[src/rtl/trap_ctrl_pkg.sv]
// rtl/trap_ctrl_pkg.sv - shared cause codes, FSM encodings and CSR bit indices for trap_ctrl
package trap_ctrl_pkg;

    localparam logic [31:0] CAUSE_INST_MISALIGN = 32'h0000_0000;
    localparam logic [31:0] CAUSE_ILLEGAL       = 32'h0000_0002;
    localparam logic [31:0] CAUSE_BREAKPOINT    = 32'h0000_0003;
    localparam logic [31:0] CAUSE_LD_MISALIGN   = 32'h0000_0004;
    localparam logic [31:0] CAUSE_ST_MISALIGN   = 32'h0000_0006;
    localparam logic [31:0] CAUSE_ECALL_M       = 32'h0000_000B;
    localparam logic [31:0] CAUSE_M_EXT_IRQ     = 32'h8000_000B;

    localparam int MSTATUS_MIE = 3;

    typedef enum logic [1:0] {
        ST_IDLE     = 2'd0,
        ST_TRAP     = 2'd1,
        ST_RET      = 2'd2,
        ST_REDIRECT = 2'd3
    } trap_state_t;

endpackage

[src/rtl/trap_ctrl_irq_sync.sv]
// rtl/trap_ctrl_irq_sync.sv - irq_sync: 2-flop synchroniser with rising-edge pulse
module irq_sync (
    input  logic clk,
    input  logic rst,
    input  logic irq_async,
    output logic irq_rise
);

    logic sync_q1;
    logic sync_q2;
    logic sync_q3;

    // Two flops resolve metastability, the third remembers the previous level for edge detection
    always_ff @(posedge clk or posedge rst) begin
        if (rst) begin
            sync_q1 <= 1'b0;
            sync_q2 <= 1'b0;
            sync_q3 <= 1'b0;
        end else begin
            sync_q1 <= irq_async;
            sync_q2 <= sync_q1;
            sync_q3 <= sync_q2;
        end
    end

    assign irq_rise = sync_q2 & ~sync_q3;

endmodule

[src/rtl/trap_ctrl.sv]
// rtl/trap_ctrl.sv - machine-mode trap sequencer (optional TRAP_VECTORED_EN for vectored interrupts)
module trap_ctrl
    import trap_ctrl_pkg::*;
#(
    parameter int XLEN = 32
) (
    input  logic            clk,
    input  logic            rst,
    input  logic            valid_mem,
    input  logic [XLEN-1:0] pc_mem,
    input  logic [XLEN-1:0] inst_mem,
    input  logic [XLEN-1:0] mem_addr,
    input  logic            inst_misalign,
    input  logic            illegal,
    input  logic            ecall,
    input  logic            ebreak,
    input  logic            ld_misalign,
    input  logic            st_misalign,
    input  logic            mret_mem,
    input  logic            ext_irq,
    input  logic [XLEN-1:0] mstatus,
    input  logic [XLEN-1:0] mtvec_in,
    input  logic [XLEN-1:0] mepc_in,
    output logic            trap,
    output logic            mret,
    output logic [XLEN-1:0] mepc_out,
    output logic [XLEN-1:0] mcause_out,
    output logic [XLEN-1:0] mtval_out,
    output logic            flush,
    output logic            redirect,
    output logic [XLEN-1:0] redirect_pc
);

    trap_state_t     state;
    logic            irq_rise;
    logic            irq_pend;
    logic            irq_take;
    logic            ev_trap;
    logic            ev_ret;
    logic [XLEN-1:0] ev_cause;
    logic [XLEN-1:0] ev_tval;
    logic            take_trap;
    logic            take_ret;
    logic [XLEN-1:0] trap_base;
    logic [XLEN-1:0] trap_target;
    logic            unused_ok;

    irq_sync u_irq_sync (
        .clk       (clk),
        .rst       (rst),
        .irq_async (ext_irq),
        .irq_rise  (irq_rise)
    );

    assign irq_take = irq_pend & mstatus[MSTATUS_MIE];

    // Priority encode the MEM-stage events; interrupt first so a faulting instruction re-executes later
    always_comb begin
        ev_trap  = 1'b0;
        ev_ret   = 1'b0;
        ev_cause = '0;
        ev_tval  = '0;
        if (irq_take) begin
            ev_trap  = 1'b1;
            ev_cause = CAUSE_M_EXT_IRQ;
        end else if (inst_misalign) begin
            ev_trap  = 1'b1;
            ev_cause = CAUSE_INST_MISALIGN;
            ev_tval  = pc_mem;
        end else if (illegal) begin
            ev_trap  = 1'b1;
            ev_cause = CAUSE_ILLEGAL;
            ev_tval  = inst_mem;
        end else if (ebreak) begin
            ev_trap  = 1'b1;
            ev_cause = CAUSE_BREAKPOINT;
            ev_tval  = pc_mem;
        end else if (ecall) begin
            ev_trap  = 1'b1;
            ev_cause = CAUSE_ECALL_M;
        end else if (ld_misalign) begin
            ev_trap  = 1'b1;
            ev_cause = CAUSE_LD_MISALIGN;
            ev_tval  = mem_addr;
        end else if (st_misalign) begin
            ev_trap  = 1'b1;
            ev_cause = CAUSE_ST_MISALIGN;
            ev_tval  = mem_addr;
        end else if (mret_mem) begin
            ev_ret   = 1'b1;
        end
    end

    assign take_trap = (state == ST_IDLE) & valid_mem & ev_trap;
    assign take_ret  = (state == ST_IDLE) & valid_mem & ev_ret;
    assign flush     = (state != ST_IDLE) | take_trap | take_ret;

    // Target uses the cause latched in mcause_out while in TRAP
    assign trap_base = {mtvec_in[XLEN-1:2], 2'b00};
`ifdef TRAP_VECTORED_EN
    assign trap_target = (mcause_out[XLEN-1] && (mtvec_in[1:0] == 2'b01))
                       ? trap_base + {mcause_out[XLEN-3:0], 2'b00}
                       : trap_base;
`else
    assign trap_target = trap_base;
`endif

    assign unused_ok = ^{mstatus, mtvec_in[1:0], mcause_out[XLEN-2]};

    // Pending latch: cleared when the interrupt is taken, otherwise set by a synchronised rising edge
    always_ff @(posedge clk or posedge rst) begin
        if (rst) begin
            irq_pend <= 1'b0;
        end else if (take_trap && irq_take) begin
            irq_pend <= 1'b0;
        end else if (irq_rise) begin
            irq_pend <= 1'b1;
        end
    end

    // Sequencer FSM with registered CSR strobes and redirect
    always_ff @(posedge clk or posedge rst) begin
        if (rst) begin
            state       <= ST_IDLE;
            trap        <= 1'b0;
            mret        <= 1'b0;
            mepc_out    <= '0;
            mcause_out  <= '0;
            mtval_out   <= '0;
            redirect    <= 1'b0;
            redirect_pc <= '0;
        end else begin
            trap     <= 1'b0;
            mret     <= 1'b0;
            redirect <= 1'b0;
            case (state)
                ST_IDLE: begin
                    redirect_pc <= '0;
                    if (take_trap) begin
                        state      <= ST_TRAP;
                        trap       <= 1'b1;
                        mepc_out   <= pc_mem;
                        mcause_out <= ev_cause;
                        mtval_out  <= ev_tval;
                    end else if (take_ret) begin
                        state      <= ST_RET;
                        mret       <= 1'b1;
                        mepc_out   <= mepc_in;
                        mcause_out <= '0;
                        mtval_out  <= '0;
                    end
                end
                ST_TRAP: begin
                    state       <= ST_REDIRECT;
                    redirect    <= 1'b1;
                    redirect_pc <= trap_target;
                    mepc_out    <= '0;
                    mcause_out  <= '0;
                    mtval_out   <= '0;
                end
                ST_RET: begin
                    state       <= ST_REDIRECT;
                    redirect    <= 1'b1;
                    redirect_pc <= mepc_in;
                    mepc_out    <= '0;
                end
                default: begin
                    state       <= ST_IDLE;
                    redirect_pc <= '0;
                end
            endcase
        end
    end

endmodule

[config.mk]
export PLATFORM = ihp-sg13g2
export DESIGN_NAME = trap_ctrl
export DESIGN_NICKNAME = d
export VERILOG_FILES = /design/src/rtl/trap_ctrl_pkg.sv /design/src/rtl/trap_ctrl_irq_sync.sv /design/src/rtl/trap_ctrl.sv
export SDC_FILE = /design/constraint.sdc
export NUM_CORES = 1
export LEC_CHECK = 0
export BUFFER_PORTS_ARGS = -buffer_cell sg13g2_buf_2
export CORE_MARGIN = 24
export CORE_UTILIZATION = 45
export CTS_CLUSTER_DIAMETER = 60
export CTS_CLUSTER_SIZE = 4
export DETAILED_ROUTE_END_ITERATION = 7
export GPL_ROUTABILITY_DRIVEN = 0
export GPL_TIMING_DRIVEN = 0
export PLACE_DENSITY = 0.81
export SYNTH_ARGS = -nofsm -noshare
export SYNTH_HDL_FRONTEND = slang
export SYNTH_SLANG_ARGS = --single-unit
[constraint.sdc]
create_clock -name clk -period 2.4 [get_ports clk]
set_input_delay 0 -clock clk [delete_from_list [all_inputs] [get_ports clk]]
set_output_delay 0 -clock clk [all_outputs]
set_load 0.02 [all_outputs]
==> out/qor.yml, run 1 <==
multi_input_area_um2: 2930
ioPinCount: 335
synth_top_cells_by_count: "dfrbpq_1, a22oi_1, nand2_1"
failed_checks: "max-fanout violations"
wire_per_inst_um: 40.0
antenna_found_initial: 0
synth.area.top_cells: "dfrbpq_1, a22oi_1, a21o_1, nand2_1, buf_1"
finalMaxSlewViolations: 0
fp.dieArea_um2: 36700
dr_wl_metal4_mm: 4.96
num_rows: 37
path_clk_slew_ns: 0.03
grt_pass1_wl_mm: 58.4
hold_ws_ns: 0.00161
syn_avg_cell_area_um2: 18.0
drt-pass1-iter-count: 5
fmax_mhz: 520
grt_max_degree: 17
max-slew-margin-rel: 0.871
r2r_end: "mepc_out[3]"
final_nets: 1262
ir_worst_vdd_v: 0.0214
worst_ep_arrival_time_ns: 2.08
cts_tree: "built"
hold_path.class: "input port to register"
worstMarginPinSlew_ns: 0.323
synth_area_um2: 9270
grt.total_usage: 0.149
dieWidth_um: 192
synth_top_cell_area_share: 0.582
fillers: 663
ys_ff_latch: 110
synth_ff_type: "dfrbpq_1"
yosysSeqAreaShare: 0.582
fin_crit_sh: 0.801
synth_top_area_cell: "dfrbpq_1"
power_leakage_nw: 451
reg2regPathDepth: 10
viasPerCell: 6.60
r2r_slack_ns: 0.48
metal3WireLength_mm: 18.2
area_growth_pct: 71.2
power_frac_comb: 0.377
antenna_cells: 0
r2r_start: "state[1]"
design.core.area_um2: 20100
ys_warn_count: 1
cts_buffer_depth: 2
setup_viol: 0
clock_latency_ns: 0.29
crit_path_start_kind: "register"
crit_start: "state[1]"
worstPathRequired_ns: 2.56
port_buffers: 274
drive_gt1_frac: 0.297
criticalPathCategory: "register to register"
yosysUniqueCellTypes: 25
postRouteAntennaNets: 0
critPathCaptureType: "register"
die_y_um: 192
final_hold_viol_count: 0
cts.htree.levels: 4
drv_cap: 0
wl_mm: 42.3
hpwlAfterDp_mm: 26.5
power_per_cell_area_nw_per_um2: 531
drt_iter0_markers: 797
rsz0062_at_grt: "false"
cp-endpoint: "mepc_out[3]"
setup_tns_ns: 0
drv_fanout: 1
internal-power_mw: 5.90
gr-total-overflow: 0
metal2_length_mm: 19.0
cts_buffers: 17
fin_skew_ns: 0.00424
synth_cells: 516
status: "complete, but fails checks"
cts_resized: 0
grt_pass1_vias: 6695
final_core_util: 0.791
clock-root-buffer: "buf_8"
vias: 6991
finalPower_mw: 8.43
regArea_um2: 5390
path_max_fanout: 8
fin_crit_ns: 1.92
yosysMostFrequentCell: "dfrbpq_1"
num_tap_cells: 0
clockPowerShare: 0.186
p_sw_frac: 0.300
cts_sinks: 110
power.share.sequential: 0.437
drcViolationCount: 0
start_util: 0.462
p_switching_mw: 2.53
-- cell usage in the layout (no fill, tap or decap) --
master and instances:
nor2b_1 6, or2_1 2, a21oi_2 1, buf_16 20, a21o_1 38, a22oi_1 95
buf_1 103, nand3_1 2, inv_1 39, nor2_1 7, dfrbpq_1 110, and2_1 5
nand2_2 1, buf_2 281, nor4_1 1, nor2_2 1, buf_4 5, dlygate4sd3_1 170
a21o_2 1, o21ai_1 36, nand2_1 66, nor3_1 2, buf_8 4, nor4_2 1
a21oi_1 35, tielo 27
-- flip-flops by register name, indices dropped and copies added, names as in the netlist, 2 cells and up --
name and flops:
redirect_pc 32, mepc_out 32, state 2, mtval_out 32
mcause_out 5
-- power by group through the flow --
stage                     Combinational, mW  Clock (mW)  Sequential (mW)
after global placement                 2.30           0             3.65
after floorplan                       0.942           0             4.02
after global routing                   3.33        1.63             3.71
after CTS                              2.97        1.55             3.63
after detailed placement               2.45           0             3.65
final                                  3.17        1.57             3.68
-- worst min-delay path by stage --
stage                     cells after the start         from                 end
after detailed placement                      1      ext_irq  u_irq_sync.sync_q1
after CTS                                     4  inst_mem[5]        mtval_out[5]
after floorplan                               0      ext_irq  u_irq_sync.sync_q1
after global placement                        1      ext_irq  u_irq_sync.sync_q1
final                                         4   mstatus[3]      mcause_out[31]
after global routing                          4  inst_mem[0]        mtval_out[0]
-- final cells by class --
type | instances | area share
Tie cell | 27 | 0.0123
Sequential cell | 110 | 0.340
Multi-Input combinational cell | 300 | 0.184
Buffer | 68 | 0.0469
Clock buffer | 17 | 0.0472
Inverter | 37 | 0.0127
Clock inverter | 2 | 0.000686
Timing Repair Buffer | 498 | 0.356
-- worst max-delay path, cell delays in order (launching register included) --
cell and delay, ns:
dfrbpq_1 0.22, nor2_2 0.11, and2_1 0.13, and2_1 0.10, buf_4 0.10, buf_1 0.19
buf_2 0.14, buf_1 0.18, a22oi_1 0.12, dlygate4sd3_1 0.40, o21ai_1 0.09
-- metrics by stage --
stage,cell area [um^2],worst slack [ns],std cells
after floorplan,9460,0.304,542
after global placement,11900,-0.522,816
after detailed placement,12300,0.631,870
after CTS,15900,0.528,1058
after global routing,15900,0.351,1059
final,15900,0.478,1059
-- layer usage --
layer   vias to the layer above  part of all wire  track usage
Metal5                        -            0.0033            0
Metal3                      684              0.43        0.225
Metal2                     3335              0.45        0.364
Metal1                     2934                 -            -
Metal4                       38              0.12       0.0256
-- repair_timing --
action | 4_1_cts | 5_1_grt
setup buffers | 0 | 0
hold endpoints to repair | 98 | 1
hold buffers | 169 | 1
-- kinds of logic (layout without fill, tap and decap cells) --
group,Yosys count,count (layout),share of synthesized area
compound gates,206,206,0.236
buf+inv,105,622,0.102
flops,110,110,0.582
other cells,1,27,0.000783
simple gates,94,94,0.0797
Power figures use the tool's default switching activity.
==> run 2: changes to the inputs <==
--- a/config.mk
+++ b/config.mk
@@ -5,15 +5,16 @@
 export SDC_FILE = /design/constraint.sdc
 export NUM_CORES = 1
 export LEC_CHECK = 0
+export ABC_AREA = 1
 export BUFFER_PORTS_ARGS = -buffer_cell sg13g2_buf_2
 export CORE_MARGIN = 24
-export CORE_UTILIZATION = 45
+export CORE_UTILIZATION = 43
 export CTS_CLUSTER_DIAMETER = 60
 export CTS_CLUSTER_SIZE = 4
 export DETAILED_ROUTE_END_ITERATION = 7
 export GPL_ROUTABILITY_DRIVEN = 0
 export GPL_TIMING_DRIVEN = 0
-export PLACE_DENSITY = 0.81
+export PLACE_DENSITY = 0.79
 export SYNTH_ARGS = -nofsm -noshare
 export SYNTH_HDL_FRONTEND = slang
 export SYNTH_SLANG_ARGS = --single-unit
==> constraint.sdc (replaced) <==
create_clock -name clk -period 1.6 [get_ports clk]
set_input_delay 0 -clock clk [delete_from_list [all_inputs] [get_ports clk]]
set_output_delay 0 -clock clk [all_outputs]
set_load 0.02 [all_outputs]
==> run 2 against run 1 <==
Die area grew 13%. Register-to-register slack lost 0.37 ns. The flow still finishes with violations (max-fanout violations). Synthesized cell count grew 40%. Cell count grew 21%. Sequential power grew 45%. Utilization shrank 5.5 points. Highest routed layer unchanged. Flip-flop and latch count is the same. Non-clock buffer count grew 16. Total power grew 48%. Largest cell class unchanged. Largest power group unchanged. Sequential share of layout area shrank 2.7 points. Routed wire length shrank 3.8%. Via count grew 5.3%.
==> out/qor.yml, run 2 <==
finalMaxSlewViolations: 0  # unchanged
failed_checks: "max-fanout violations"
wire_per_inst_um: 31.8  # -20%
synth_area_um2: 10400  # +12%
final_core_util: 0.736  # -0.0549
grt_pass1_vias: 7073  # +5.6%
worstMarginPinSlew_ns: 0.271  # -0.0524 ns
post-place-cells: 1080  # +24%
dpl_cell_area_um2: 13500  # +9.2%
ys_warn_count: 1  # unchanged
synth_top_cells_by_count: "nand2_1, dfrbpq_1, inv_1"
fin_crit_sh: 0.952
setup_viol: 0  # unchanged
synth_ff_type: "dfrbpq_1"
max-slew-margin-rel: 0.892  # +0.0209
cp.depth: 12  # +2
fillers: 942  # +42%
gr-total-overflow: 0  # unchanged
grt.total_usage: 0.127  # -0.0216
drt-pass1-iter-count: 5  # unchanged
power_leakage_nw: 575  # +28%
synth-simple-area-share: 0.279  # +0.199
synthXorXnorAreaFrac: 0  # unchanged
fin_skew_ns: 0.00569  # +0.00145 ns
worst_ep_arrival_time_ns: 1.71  # -0.37 ns
clock-root-buffer: "buf_8"
power_per_cell_area_nw_per_um2: 723  # +36%
start_util: 0.443  # -0.0191
vias: 7361  # +5.3%
port_buffers: 274  # unchanged
design.core.area_um2: 23400  # +17%
num_rows: 40  # +8.1%
finalPower_mw: 12.5  # +48%
hold_path.class: "input port to register"
die_y_um: 203  # +6.2%
synth.area.top_cells: "dfrbpq_1, nand2_1, o21ai_1, inv_1, nand2_2"
cts_sinks: 110  # unchanged
fin_crit_ns: 1.52
synth_top_cell_area_share: 0.519  # -0.0623
status: "complete, but fails checks"
path_delay_family: "buffers and inverters"
r2r_end: "mepc_out[7]"
reg2regPathDepth: 12  # +2
r2r_start: "state[0]"
path_clk_slew_ns: 0.03  # about the same
grt_pass1_wl_mm: 57.6  # -1.4%
synth_compound_area_frac: 0.0934  # -0.143
r2r_slack_ns: 0.11  # -0.37 ns
drcViolationCount: 0  # unchanged
cts_tree: "built"
critPathCaptureType: "register"
synth_comb_area_leader: "simple AND/OR/NAND/NOR gates"
multi_input_area_um2: 3870  # +32%
fmax_mhz: 657
grt_max_degree: 17  # unchanged
dieWidth_um: 203  # +6.2%
wl_mm: 40.7  # -3.8%
ys_ff_latch: 110  # unchanged
hpwlAfterDp_mm: 28.1  # +5.9%
yosysSeqAreaShare: 0.519  # -0.0623
antenna_found_initial: 0  # unchanged
postRouteAntennaNets: 0  # unchanged
viasPerCell: 5.75  # -13%
path_max_fanout: 8  # unchanged
cts_buffers: 17  # unchanged
antenna_cells: 0  # unchanged
rsz0062_at_grt: "false"
cp-endpoint: "mtval_out[1]"
clock_latency_ns: 0.30  # about the same
cts_buffer_depth: 2  # unchanged
area_growth_pct: 66.2
regArea_um2: 5390  # about the same
num_tap_cells: 0  # unchanged
crit_chain: "dlygate4sd3_1 -> buf_2 -> nor2_2 -> nand2_2 -> nor2_2 -> inv_2 -> buf_1 -> buf_2 -> o21ai_1 -> dlygate4sd3_1 -> nand2_1 -> nand2_1"
crit_path_start_kind: "input port"
crit_slowest_cell: "dlygate4sd3_1"
crit_start: "inst_misalign"
drt_iter0_markers: 560  # -30%
path_buf_inv: 6  # +1
setup_tns_ns: 0  # unchanged
drv_fanout: 1  # unchanged
yosysUniqueCellTypes: 22  # -12%
syn_avg_cell_area_um2: 14.4  # -20%
final_hold_viol_count: 0  # unchanged
criticalPathCategory: "input port to register"
fp.dieArea_um2: 41400  # +13%
slowest_delay_ns: 0.41  # about the same
drv_cap: 0  # unchanged
ioPinCount: 335  # unchanged
final_nets: 1483  # +18%
fin_area_um2: 17200  # +8.7%
final_common_cell: "buf_2"
instances_no_fill: 1280  # +21%
synthMuxAreaShare: 0  # unchanged
drive_gt1_frac: 0.295  # -0.00214
ir_worst_vdd_v: 0.0159  # -26%
worstPathRequired_ns: 1.78  # -0.78 ns
cts.htree.levels: 4  # unchanged
synth_top_area_cell: "dfrbpq_1"
reg_top3: "mepc_out (32), mtval_out (32), redirect_pc (32)"
synth_cells: 722  # +40%
yosysMostFrequentCell: "nand2_1"
final_cell_mix: "buf_2, nand2_1, dlygate4sd3_1"
==> run 2: metal layers <==
layer / wire (um) / global-route usage
Metal5: 14 / 0
Metal4: 4150 / 0.0188
Metal3: 15200 / 0.169
Metal2: 21300 / 0.344
==> run 2: area by class of cell <==
type | instances | area share
plain buffers | 69 | 0.0415
flip-flops and latches | 110 | 0.313
clock buffers | 17 | 0.0434
inverters | 76 | 0.0243
clock inverters | 2 | 0.000631
repair buffers | 513 | 0.342
multi-input cells | 466 | 0.224
tie cells | 27 | 0.0114
==> run 2: worst min-delay path by stage <==
stage | start | end | slack, ns | cells past startpoint
after floorplan | ext_irq | u_irq_sync.sync_q1 | 0.03 | 0
after global placement | ext_irq | u_irq_sync.sync_q1 | 0.09 | 1
after detailed placement | ext_irq | u_irq_sync.sync_q1 | 0.09 | 1
after CTS | inst_mem[24] | mtval_out[24] | 0.002 | 5
after global routing | inst_mem[25] | mtval_out[25] | 0.009 | 5
final | pc_mem[10] | mepc_out[10] | 0.009 | 5
==> run 2: tightest hold or removal path, delay by kind of cell <==
kind          cells  cell delay (ns)
buf+inv           1             0.09
simple gates      4             0.18
==> run 2: cells by family (layout without fill, tap and decap cells) <==
kind of cell / after synthesis / count (layout)
and+or+nand+nor: 366 / 366
DFF: 110 / 110
AOI/OAI and AO/OA: 100 / 100
buffers and inverters: 145 / 677
other: 1 / 27
==> run 2: where the power goes <==
| part | switching (mW) | total (mW) | internal [mW] |
|---|---|---|---|
| logic | 2.58 | 4.85 | 2.26 |
| registers | 0.294 | 5.33 | 5.03 |
| clock network | 0.796 | 2.30 | 1.50 |
| total | 3.68 | 12.5 | 8.80 |
==> run 2: per-stage QoR <==
stage | hold slack [ns] | setup WS (ns)
6_report | 0.00892 | 0.0774
2_1_floorplan | 0.0322 | 0.401
3_3_place_gp | 0.0927 | -0.0565
4_1_cts | 0.00193 | 0.000124
5_1_grt | 0.00898 | 0.00990
3_5_place_dp | 0.0937 | -0.176
==> run 2: timing repair <==
item                       in CTS  in global routing
setup buffers                   1                  5
hold buffers                  175                  0
pin swaps                       1                  3
cloned                          0                  0
hold endpoints to repair      102                  0
gates resized for setup         4                 21
setup endpoints to repair      49                 59
==> run 3: changes to the inputs <==
--- a/config.mk
+++ b/config.mk
@@ -14,7 +14,8 @@
 export DETAILED_ROUTE_END_ITERATION = 7
 export GPL_ROUTABILITY_DRIVEN = 0
 export GPL_TIMING_DRIVEN = 0
-export PLACE_DENSITY = 0.79
+export PLACE_DENSITY = 0.76
 export SYNTH_ARGS = -nofsm -noshare
 export SYNTH_HDL_FRONTEND = slang
+export SYNTH_HIERARCHICAL = 1
 export SYNTH_SLANG_ARGS = --single-unit
==> run 3 against run 2 <==
The flow still finishes with violations (max-fanout violations). Design area rose by 0.49%. Count of clock-buffer cells in the layout unchanged. Utilization increased by 0.36 points. Via count fell by 1.2%. Total power fell by 0.45%. Synthesized cell count is 0.42% higher. Die area grew 0.11%. Routed wire length up 1.1%. Global-route usage rose by 0.22 points. Synthesized area up 0.14%. Register-to-register slack got worse by 0.02 ns. Critical endpoint is now mtval_out[25]. Largest cell class unchanged.
==> out/qor.yml, run 3 <==
fin_crit_sh: 0.968  # +0.0165
grt.total_usage: 0.130  # +0.00219
ys_ff_latch: 110  # unchanged
yosysMostFrequentCell: "nand2_1"
synth_top_cells_by_count: "nand2_1, dfrbpq_1, inv_1"
rsz0062_at_grt: "false"
vias: 7275  # -1.2%
ys_warn_count: 4  # +3
cts_buffers: 17  # unchanged
power_leakage_nw: 561  # -2.5%
power_per_cell_area_nw_per_um2: 716  # -0.94%
status: "complete, but fails checks"
failed_checks: "max-fanout violations"
fin_area_um2: 17300  # +0.49%
clock-root-buffer: "buf_8"
cts.htree.levels: 4  # unchanged
criticalPathCategory: "input port to register"
hold_ws_ns: 0.0153  # +0.00635 ns
worstMarginPinSlew_ns: 0.270  # -0.00142 ns
worstPathRequired_ns: 1.79  # about the same
slowest_delay_ns: 0.40  # about the same
drv_cap: 0  # unchanged
start_util: 0.443  # +0.000619
path_clk_slew_ns: 0.03  # about the same
cts_tree: "built"
gr-total-overflow: 0  # unchanged
hpwlAfterDp_mm: 28.2  # +0.59%
drt_iter0_markers: 545  # -2.7%
wire_per_inst_um: 32.0  # +0.55%
final_cell_mix: "buf_2, nand2_1, dlygate4sd3_1"
fillers: 981  # +4.1%
final_common_cell: "buf_2"
synth_ff_type: "dfrbpq_1"
num_rows: 40  # unchanged
synth_top_area_cell: "dfrbpq_1"
hold_path.class: "input port to register"
syn_avg_cell_area_um2: 14.3  # -0.27%
final_hold_viol_count: 0  # unchanged
synth_cells: 725  # +0.42%
num_tap_cells: 0  # unchanged
cts_sinks: 110  # unchanged
dieWidth_um: 203  # about the same
fp.dieArea_um2: 41400  # +0.11%
reg_top3: "mepc_out (32), mtval_out (32), redirect_pc (32)"
setup_viol: 0  # unchanged
yosysSeqAreaShare: 0.519  # -0.000725
final_nets: 1490  # +0.47%
crit_slowest_cell: "dlygate4sd3_1"
ioPinCount: 335  # unchanged
drcViolationCount: 0  # unchanged
hold_depth: 5  # unchanged
reg2regPathDepth: 6  # -6
instances_no_fill: 1287  # +0.55%
die_y_um: 203  # about the same
drt-pass1-iter-count: 4  # -1
dpl_cell_area_um2: 13500  # about the same
drive_gt1_frac: 0.287  # -0.00860
synth_area_um2: 10400  # +0.14%
grt_max_degree: 17  # unchanged
path_delay_family: "buffers and inverters"
fmax_mhz: 646  # -1.7%
path_max_fanout: 8  # unchanged
cp.depth: 12  # unchanged
fin_skew_ns: 0.00681  # +0.00113 ns
synth.area.top_cells: "dfrbpq_1, nand2_1, o21ai_1, inv_1, buf_1"
antenna_cells: 0  # unchanged
crit_path_start_kind: "input port"
final_core_util: 0.739  # +0.00364
post-place-cells: 1080  # unchanged
max-slew-margin-rel: 0.893  # about the same
postRouteAntennaNets: 0  # unchanged
drv_fanout: 1  # unchanged
worst_ep_arrival_time_ns: 1.74  # +0.03 ns
ir_worst_vdd_v: 0.0170  # +6.9%
path_buf_inv: 6  # unchanged
yosysUniqueCellTypes: 19  # -14%
design.core.area_um2: 23400  # unchanged
area_growth_pct: 66.8
grt_pass1_wl_mm: 58.4  # +1.4%
wl_mm: 41.1  # +1.1%
finalMaxSlewViolations: 0  # unchanged
critPathCaptureType: "register"
port_buffers: 274  # unchanged
grt_pass1_vias: 7222  # +2.1%
clock_latency_ns: 0.30  # about the same
cts_buffer_depth: 2  # unchanged
synth_top_cell_area_share: 0.519  # -0.000725
fin_crit_ns: 1.55  # +0.0263 ns
antenna_found_initial: 0  # unchanged
crit_chain: "dlygate4sd3_1 -> buf_2 -> nor2_2 -> nand2_2 -> nor2_1 -> inv_1 -> buf_1 -> buf_2 -> o21ai_1 -> dlygate4sd3_1 -> nand2_1 -> nand2_1"
viasPerCell: 5.65  # -1.7%
[run 3: per-layer routing]
metal / wire (um) / global-route usage
Metal2: 20700 / 0.335
Metal4: 3760 / 0.0183
Metal3: 16600 / 0.184
Metal5: 59 / 0
[run 3: path summary, 6_finish.rpt]
kind                                     from                 end  slack [ns]
max reg2reg                          state[0]      redirect_pc[5]        0.09
max in group asynchronous                 rst         mepc_out[4]        0.48
max                                    ebreak       mtval_out[25]        0.05
min reg2reg                u_irq_sync/sync_q1  u_irq_sync/sync_q2        0.19
min in group asynchronous                 rst  u_irq_sync/sync_q1        0.35
min                                pc_mem[19]        mepc_out[19]        0.02
[run 3: layout make-up]
class | instances | area (um^2) | area share
tie | 27 | 196 | 0.0113
clock buffer | 17 | 749 | 0.0432
inverter | 78 | 430 | 0.0248
timing repair buffer | 517 | 5980 | 0.345
clock inverter | 2 | 10.9 | 0.000628
multi-input combinational | 467 | 3860 | 0.223
buffer | 69 | 711 | 0.0410
sequential | 110 | 5390 | 0.311
[run 3: kinds of logic after synthesis]
family | share of synthesized area
AND/OR/NAND/NOR | 0.279
buffers and inverters | 0.110
flip-flops | 0.519
AO/OA/AOI/OAI | 0.0924
other | 0.000698
[run 3: power by group]
part / switching [mW] / internal (mW) / total, mW
clock: 0.789 / 1.50 / 2.29
combinational: 2.63 / 2.18 / 4.81
sequential: 0.282 / 5.03 / 5.32
total: 3.70 / 8.72 / 12.4
[run 3: what timing repair did]
item | 4_1_cts | 5_1_grt
endpoints found under the setup margin | 26 | 50
setup buffers | 1 | 0
gates cloned | 0 | 0
hold buffers | 187 | 0
gates resized for setup | 2 | 17
pin swaps | 1 | 2
hold endpoints to repair | 107 | 0
[run 3: worst reg2reg max path: cells and delay by family (launching register included)]
family          cells  stage delay [ns]
buf+inv             4             0.84
compound gates      1             0.20
flops               1             0.19
simple gates        1             0.17
[run 3: through the flow]
stage	power [mW]	worst slack, ns	TNS (ns)
after CTS	12.2	0.0248	0
after global placement	8.98	-0.0395	-1.68
after floorplan	7.54	0.403	0
after global routing	12.9	0.00105	0
final	12.4	0.0511	0
after detailed placement	9.21	-0.0764	-1.06
